===== config.mk =====
export PLATFORM = asap7
export DESIGN_NAME = stream_rr_arbiter_flat
export DESIGN_NICKNAME = d
export VERILOG_FILES = /design/src/rtl/stream_rr_arbiter_pkg.sv /design/src/rtl/stream_rr_arbiter_if.sv /design/src/rtl/stream_rr_arbiter_rr_select.sv /design/src/rtl/stream_rr_arbiter.sv /design/src/flat_wrapper.sv
export SDC_FILE = /design/constraint.sdc
export NUM_CORES = 1
export LEC_CHECK = 0
export ABC_AREA = 1
export BUFFER_PORTS_ARGS = -buffer_cell BUFx4_ASAP7_75t_R
export CAP_MARGIN = 30
export CORE_MARGIN = 2
export CORE_UTILIZATION = 45
export CORNER = BC
export DETAILED_ROUTE_END_ITERATION = 6
export GPL_ROUTABILITY_DRIVEN = 0
export HOLD_SLACK_MARGIN = 3.0
export PLACE_DENSITY = 0.8
export SLEW_MARGIN = 20
export SYNTH_ARGS = -nofsm -noshare
export SYNTH_HDL_FRONTEND = slang
export SYNTH_SLANG_ARGS = --single-unit

===== constraint.sdc =====
# times in ps, capacitances in fF
create_clock -name aclk -period 190 [get_ports aclk]
set_input_delay 57 -clock aclk [delete_from_list [all_inputs] [get_ports aclk]]
set_output_delay 57 -clock aclk [all_outputs]
set_load 1 [all_outputs]

===== src/rtl/stream_rr_arbiter_pkg.sv =====
// Shared types and defaults for the round-robin stream arbiter.
// State encoding, default geometry and a width helper used across the slice.
package stream_rr_arbiter_pkg;

    localparam int DEF_NUM_SRC = 4;
    localparam int DEF_WIDTH   = 32;

    typedef enum logic {
        IDLE = 1'b0,
        LOCK = 1'b1
    } arb_state_e;

    // Index width for a source count; kept at least 1 so a single-source build still has a port.
    function automatic int src_w(input int n);
        return (n > 1) ? $clog2(n) : 1;
    endfunction

endpackage


===== src/rtl/stream_rr_arbiter_if.sv =====
// Bundle of per-source valid/ready inputs and the merged output stream.
// slave = arbiter side, master = the environment feeding and draining it.
interface stream_rr_arbiter_if
    import stream_rr_arbiter_pkg::*;
#(
    parameter int NUM_SRC = DEF_NUM_SRC,
    parameter int WIDTH   = DEF_WIDTH
);
    localparam int SRC_W = src_w(NUM_SRC);

    logic [NUM_SRC-1:0]       s_valid;
    logic [NUM_SRC*WIDTH-1:0] s_data;
    logic [NUM_SRC-1:0]       s_last;
    logic [NUM_SRC-1:0]       s_ready;

    logic                     m_valid;
    logic [WIDTH-1:0]         m_data;
    logic                     m_last;
    logic [SRC_W-1:0]         m_src;
    logic                     m_ready;

    modport slave (
        input  s_valid, s_data, s_last, m_ready,
        output s_ready, m_valid, m_data, m_last, m_src
    );

    modport master (
        output s_valid, s_data, s_last, m_ready,
        input  s_ready, m_valid, m_data, m_last, m_src
    );

endinterface


===== src/rtl/stream_rr_arbiter_rr_select.sv =====
// Combinational round-robin pick: first asserted request scanning upward from ptr.
module rr_select
    import stream_rr_arbiter_pkg::*;
#(
    parameter int NUM_SRC = DEF_NUM_SRC,
    parameter int SRC_W   = src_w(NUM_SRC)
) (
    input  logic [NUM_SRC-1:0] req,
    input  logic [SRC_W-1:0]   ptr,
    output logic [SRC_W-1:0]   gnt_idx,
    output logic               any_req
);

    always_comb begin
        gnt_idx = '0;
        any_req = 1'b0;
        for (int i = 0; i < NUM_SRC; i++) begin
            int idx;
            idx = int'(ptr) + i;
            if (idx >= NUM_SRC) idx = idx - NUM_SRC;
            // First hit wins; later hits further from ptr are ignored.
            if (!any_req && req[idx[SRC_W-1:0]]) begin
                gnt_idx = idx[SRC_W-1:0];
                any_req = 1'b1;
            end
        end
    end

endmodule


===== src/rtl/stream_rr_arbiter.sv =====
// Packet-locked round-robin arbiter merging NUM_SRC valid/ready streams into one.
// A grant is held from the first beat to the s_last beat; one idle cycle re-arbitrates.
module stream_rr_arbiter
    import stream_rr_arbiter_pkg::*;
#(
    parameter int NUM_SRC = DEF_NUM_SRC,
    parameter int WIDTH   = DEF_WIDTH
) (
    input  logic                aclk,
    input  logic                aresetn,
    stream_rr_arbiter_if.slave  bus
);

    localparam int SRC_W = src_w(NUM_SRC);

    arb_state_e         state_q, state_d;
    logic [SRC_W-1:0]   ptr_q, ptr_d;
    logic [SRC_W-1:0]   grant_q, grant_d;
    logic               m_valid_q, m_valid_d;
    logic [WIDTH-1:0]   m_data_q, m_data_d;
    logic               m_last_q, m_last_d;
    logic [SRC_W-1:0]   m_src_q, m_src_d;

    logic [SRC_W-1:0]   sel_idx;
    logic               any_req;
    logic [WIDTH-1:0]   sel_data;
    logic               sel_valid;
    logic               sel_last;
    logic               out_free;
    logic               accept;
    logic [NUM_SRC-1:0] s_ready;

    rr_select #(
        .NUM_SRC (NUM_SRC),
        .SRC_W   (SRC_W)
    ) u_rr_select (
        .req     (bus.s_valid),
        .ptr     (ptr_q),
        .gnt_idx (sel_idx),
        .any_req (any_req)
    );

    always_comb begin
        sel_data = '0;
        for (int i = 0; i < NUM_SRC; i++) begin
            if (grant_q == SRC_W'(i)) sel_data = bus.s_data[i*WIDTH +: WIDTH];
        end
    end

    assign sel_valid = bus.s_valid[grant_q];
    assign sel_last  = bus.s_last[grant_q];

    // Output register can take a beat when empty or when its current beat leaves this cycle.
    assign out_free = !m_valid_q || bus.m_ready;
    assign accept   = (state_q == LOCK) && sel_valid && out_free;

    always_comb begin
        s_ready = '0;
        if (state_q == LOCK) s_ready[grant_q] = out_free;
    end

    always_comb begin
        state_d = state_q;
        ptr_d   = ptr_q;
        grant_d = grant_q;
        unique case (state_q)
            IDLE: begin
                if (any_req) begin
                    grant_d = sel_idx;
                    state_d = LOCK;
                end
            end
            LOCK: begin
                if (accept && sel_last) begin
                    state_d = IDLE;
                    if (grant_q == SRC_W'(NUM_SRC - 1)) ptr_d = '0;
                    else                                ptr_d = grant_q + 1'b1;
                end
            end
            default: state_d = IDLE;
        endcase
    end

    always_comb begin
        m_valid_d = m_valid_q;
        m_data_d  = m_data_q;
        m_last_d  = m_last_q;
        m_src_d   = m_src_q;
        if (accept) begin
            m_valid_d = 1'b1;
            m_data_d  = sel_data;
            m_last_d  = sel_last;
            m_src_d   = grant_q;
        end else if (bus.m_ready) begin
            m_valid_d = 1'b0;
        end
    end

    always_ff @(posedge aclk or negedge aresetn) begin
        if (!aresetn) begin
            state_q   <= IDLE;
            ptr_q     <= '0;
            grant_q   <= '0;
            m_valid_q <= 1'b0;
            m_data_q  <= '0;
            m_last_q  <= 1'b0;
            m_src_q   <= '0;
        end else begin
            state_q   <= state_d;
            ptr_q     <= ptr_d;
            grant_q   <= grant_d;
            m_valid_q <= m_valid_d;
            m_data_q  <= m_data_d;
            m_last_q  <= m_last_d;
            m_src_q   <= m_src_d;
        end
    end

    assign bus.s_ready = s_ready;
    assign bus.m_valid = m_valid_q;
    assign bus.m_data  = m_data_q;
    assign bus.m_last  = m_last_q;
    assign bus.m_src   = m_src_q;

endmodule


===== src/flat_wrapper.sv =====
// flat-port wrapper written by rule: the top's interface ports become plain ports
module stream_rr_arbiter_flat import stream_rr_arbiter_pkg::*;
#(
    parameter int NUM_SRC = DEF_NUM_SRC,
    parameter int WIDTH   = DEF_WIDTH
)
  (aclk, aresetn, bus_s_valid, bus_s_data, bus_s_last, bus_m_ready, bus_s_ready, bus_m_valid, bus_m_data, bus_m_last, bus_m_src);
  stream_rr_arbiter_if #(.NUM_SRC(NUM_SRC), .WIDTH(WIDTH)) bus_i ();
  input  logic aclk;
  input  logic aresetn;
  input wire logic [$bits(bus_i.s_valid)-1:0] bus_s_valid;
  input wire logic [$bits(bus_i.s_data)-1:0] bus_s_data;
  input wire logic [$bits(bus_i.s_last)-1:0] bus_s_last;
  input wire logic [$bits(bus_i.m_ready)-1:0] bus_m_ready;
  output wire logic [$bits(bus_i.s_ready)-1:0] bus_s_ready;
  output wire logic [$bits(bus_i.m_valid)-1:0] bus_m_valid;
  output wire logic [$bits(bus_i.m_data)-1:0] bus_m_data;
  output wire logic [$bits(bus_i.m_last)-1:0] bus_m_last;
  output wire logic [$bits(bus_i.m_src)-1:0] bus_m_src;
  assign bus_i.s_valid = bus_s_valid;
  assign bus_i.s_data = bus_s_data;
  assign bus_i.s_last = bus_s_last;
  assign bus_i.m_ready = bus_m_ready;
  assign bus_s_ready = bus_i.s_ready;
  assign bus_m_valid = bus_i.m_valid;
  assign bus_m_data = bus_i.m_data;
  assign bus_m_last = bus_i.m_last;
  assign bus_m_src = bus_i.m_src;
  stream_rr_arbiter #(.NUM_SRC(NUM_SRC), .WIDTH(WIDTH)) u_core (.aclk(aclk), .aresetn(aresetn), .bus(bus_i));
endmodule

==> impl_results.md <==
* Startpoint types: flop
* Cts bufs inserted at 5
* CP Data Arrival Time at 165 ps
* Detail Placement HPWL at 1.26 mm
* Largest net degree at the start of global routing at 42
* Fmax at 4510 MHz
* Slew Limit Fails at 0
* Vias in the first global route at 4504
* Setup violations, final at 44
* Least-Margin Pin Slew at 82.4 ps
* CP Data Required Time at 133 ps
* Net Sw Frac at 0.403
* Reg-to-reg critical path startpoint: u_core.grant_q[0]$_DFFE_PN0P_
* Area Overhead vs Synth at 57.0%
* Post-route cell area at 77.8 um2
* First-pass GRT wire length at 2.41 mm
* Hold crit path type: in2async
* Logic pwr share at 0.761
* IO buf count at 178
* RSZ-0062 raised after global routing: yes
* Fin nets at 817
* Reg power frac at 0.191
* Worst setup margin at -31.8 ps
* Synth cell types at 29
* Hold Buf Count CTS at 0
* I/O pin total at 179
* Sequential share of the synthesized area at 0.314
* P_int at 2.26 mW
* Pwr Density at 48700 mW/mm2
* First DRT Iteration DRCs at 64
* Primary FF master, synth: DFFASRHQNx1
* Core area at 107 um2
* Failing checks: setup timing
* Syn Inst Count at 419
* Final hold violation count at 0
* DR DRC count at 0
* Vias per inst at 6.34
* First-pass iteration count of the detailed router at 4
* Number of synthesized register bits at 41
* Worst clock skew at 3.69 ps
* Worst skew pair latency at 40 ps
* Syn Area/Cell at 0.118 um2
* Die area at 210 um2
* M3 WL post-DR at 752 um
* Total overflow reported by the global router at 0
* CTS tree: done
* Total track usage at 0.0890
* R2r endpoint: u_core.bus.m_data[25]$_DFFE_PN0P_
* Die outline width at 14.5 um
* Num rows at 38
* Outcome: complete, but fails checks
* Vias at 4789
* Fraction of layout cells with a size suffix above 1 at 0.526
* Yosys Warn Count at 1
* H-tree Lvls at 2
* Max_cap viols at 0
* Final min period at 222 ps
* Mapped cell area at 49.5 um2
* Root buf cell: BUFx2
* Post-Route WL at 1.62 mm
* Placed inst area at 71.6 um2
* Critical path type: reg2out
* Reg2reg setup slack at -22 ps
* Worst r2r path cells at 10
* WHS at 21.0 ps
* Sw Pwr at 1.53 mW
* Worst-path clk slew at 30 ps
* Peak supply drop at 17200 uV
* Starting density of the core at 0.463
* DR WL M4 at 186 um
* Clock sink total at 41
* LEAKAGE at 44.9 nW
* Worst slew margin at 0.742
* Crit Path Max Fanout at 4
* Post-synth ARST share at 1.00
* Clock network power share at 0.047
* Wire per inst at 2.15 um
* Fin util at 0.727
* Final Cycle Share at 1.17
* CTS Buffer Depth at 2
* Crit end category: primary output
* Die Height at 14.5 um
* Antenna fix cells at 0
* M2 wire length at 521 um
* ANT nets after route at 0
cell type report:
cell class	count	area, um2
flip-flops and latches	41	15.5
fillers	581	29.2
inverters	74	3.38
well taps	76	2.22
clock buffers	6	0.539
repair buffers	239	25.0
multi-input cells	276	29.1
clock inverters	2	0.160
tie cells	41	1.79
worst max path at each step:
stage	startpoint	endpoint	slack, ps	cells past startpoint
floorplan	u_core.grant_q[1]$_DFFE_PN0P_	bus_s_ready[3]	0.3	3
global placement	bus_m_ready	u_core.ptr_q[0]$_DFFE_PN0P_	-2	7
detailed placement	u_core.grant_q[1]$_DFFE_PN0P_	u_core.bus.m_data[2]$_DFFE_PN0P_	-6	6
CTS	u_core.grant_q[0]$_DFFE_PN0P_	bus_s_ready[0]	-32	4
global route	u_core.grant_q[0]$_DFFE_PN0P_	bus_s_ready[0]	-37	4
finish	u_core.grant_q[0]$_DFFE_PN0P_	bus_s_ready[0]	-32	4
cell usage after synthesis, types with 2 or more instances:
cell / n / area [um2]
BUFx6f: 3 / 0.437
INVx3: 2 / 0.146
AO21x2: 32 / 3.27
AO22x1: 27 / 3.54
DFFASRHQNx1: 41 / 15.5
NOR2x1: 59 / 5.16
BUFx12f: 4 / 1.05
BUFx3: 2 / 0.175
AOI21x1: 5 / 0.583
AND3x1: 15 / 1.31
AO21x1: 34 / 2.97
BUFx4f: 3 / 0.350
BUFx2: 15 / 1.09
AND2x2: 8 / 0.700
OA21x2: 27 / 2.76
OA211x2: 4 / 0.467
OAI21x1: 11 / 1.28
AOI22x1: 2 / 0.292
INVx1: 72 / 3.15
OR4x1: 5 / 0.510
NAND2x1: 37 / 3.24
NOR2x2: 3 / 0.437
NOR3x1: 2 / 0.321
worst max-delay path, cell delays in order (launching register included):
cell and delay, ps:
DFFASRHQNx1 50, BUFx6f 19, AND2x4 15, OA211x2 26, BUFx6f 13
stage by stage:
stage               cells  setup TNS, ps  power, mW  setup WS [ps]
floorplan             459              0       2.63          0.279
global placement      716          -4.11       3.11          -1.85
detailed placement    716           -133       3.15          -5.75
CTS                   742           -306       3.55          -32.1
global route          755          -1036       3.93          -37.1
finish                755           -815       3.79          -31.8
logic make-up after synthesis:
family | synth area share
compound gates | 0.306
simple gates | 0.244
buf+inv | 0.129
flops | 0.314
xor+xnor | 0.00647
other cells | 0.000883
layout by cell type (no fill, tap or decap), types with 26 or more instances in the layout:
master,count
BUFx4,173
INVx1,68
DFFASRHQNx1,41
TIEHIx1,41
BUFx3,40
NOR2x1,36
NAND2x1,35
AO21x1,34
AO21x2,32
OA21x2,27
NOR2x2,26
AO22x1,26
power by group through the flow:
stage / combinational [mW] / clock, mW / sequential, mW
2_1_floorplan: 1.92 / 0 / 0.705
3_3_place_gp: 2.39 / 0 / 0.718
3_5_place_dp: 2.43 / 0 / 0.717
4_1_cts: 2.67 / 0.180 / 0.705
5_1_grt: 3.01 / 0.190 / 0.736
6_report: 2.88 / 0.179 / 0.725
metal layers:
| layer | share of wire | track usage |
|---|---|---|
| M2 | 0.32 | 0.181 |
| M3 | 0.46 | 0.172 |
| M4 | 0.11 | 0.0316 |
| M5 | 0.10 | 0.0518 |
| M6 | 0 | 0 |
| M7 | 0 | 0 |
flip-flops by register name, summed over array words and instances (netlist names):
signal and count:
u_core.bus.m_src 2, u_core.ptr_q 2, u_core.bus.m_data 32, u_core.bus.m_valid 1
u_core.bus.m_last 1, u_core.grant_q 2, u_core.state_q 1
repair_timing:
item / 4_1_cts / 5_1_grt
pin swaps: 7 / 24
setup buffers: 11 / 12
cloned: 7 / 2
gates resized for setup: 34 / 39
hold endpoints to repair: 0 / 0
endpoints found under the setup margin: 41 / 46
(Power assumes the default switching activity.)
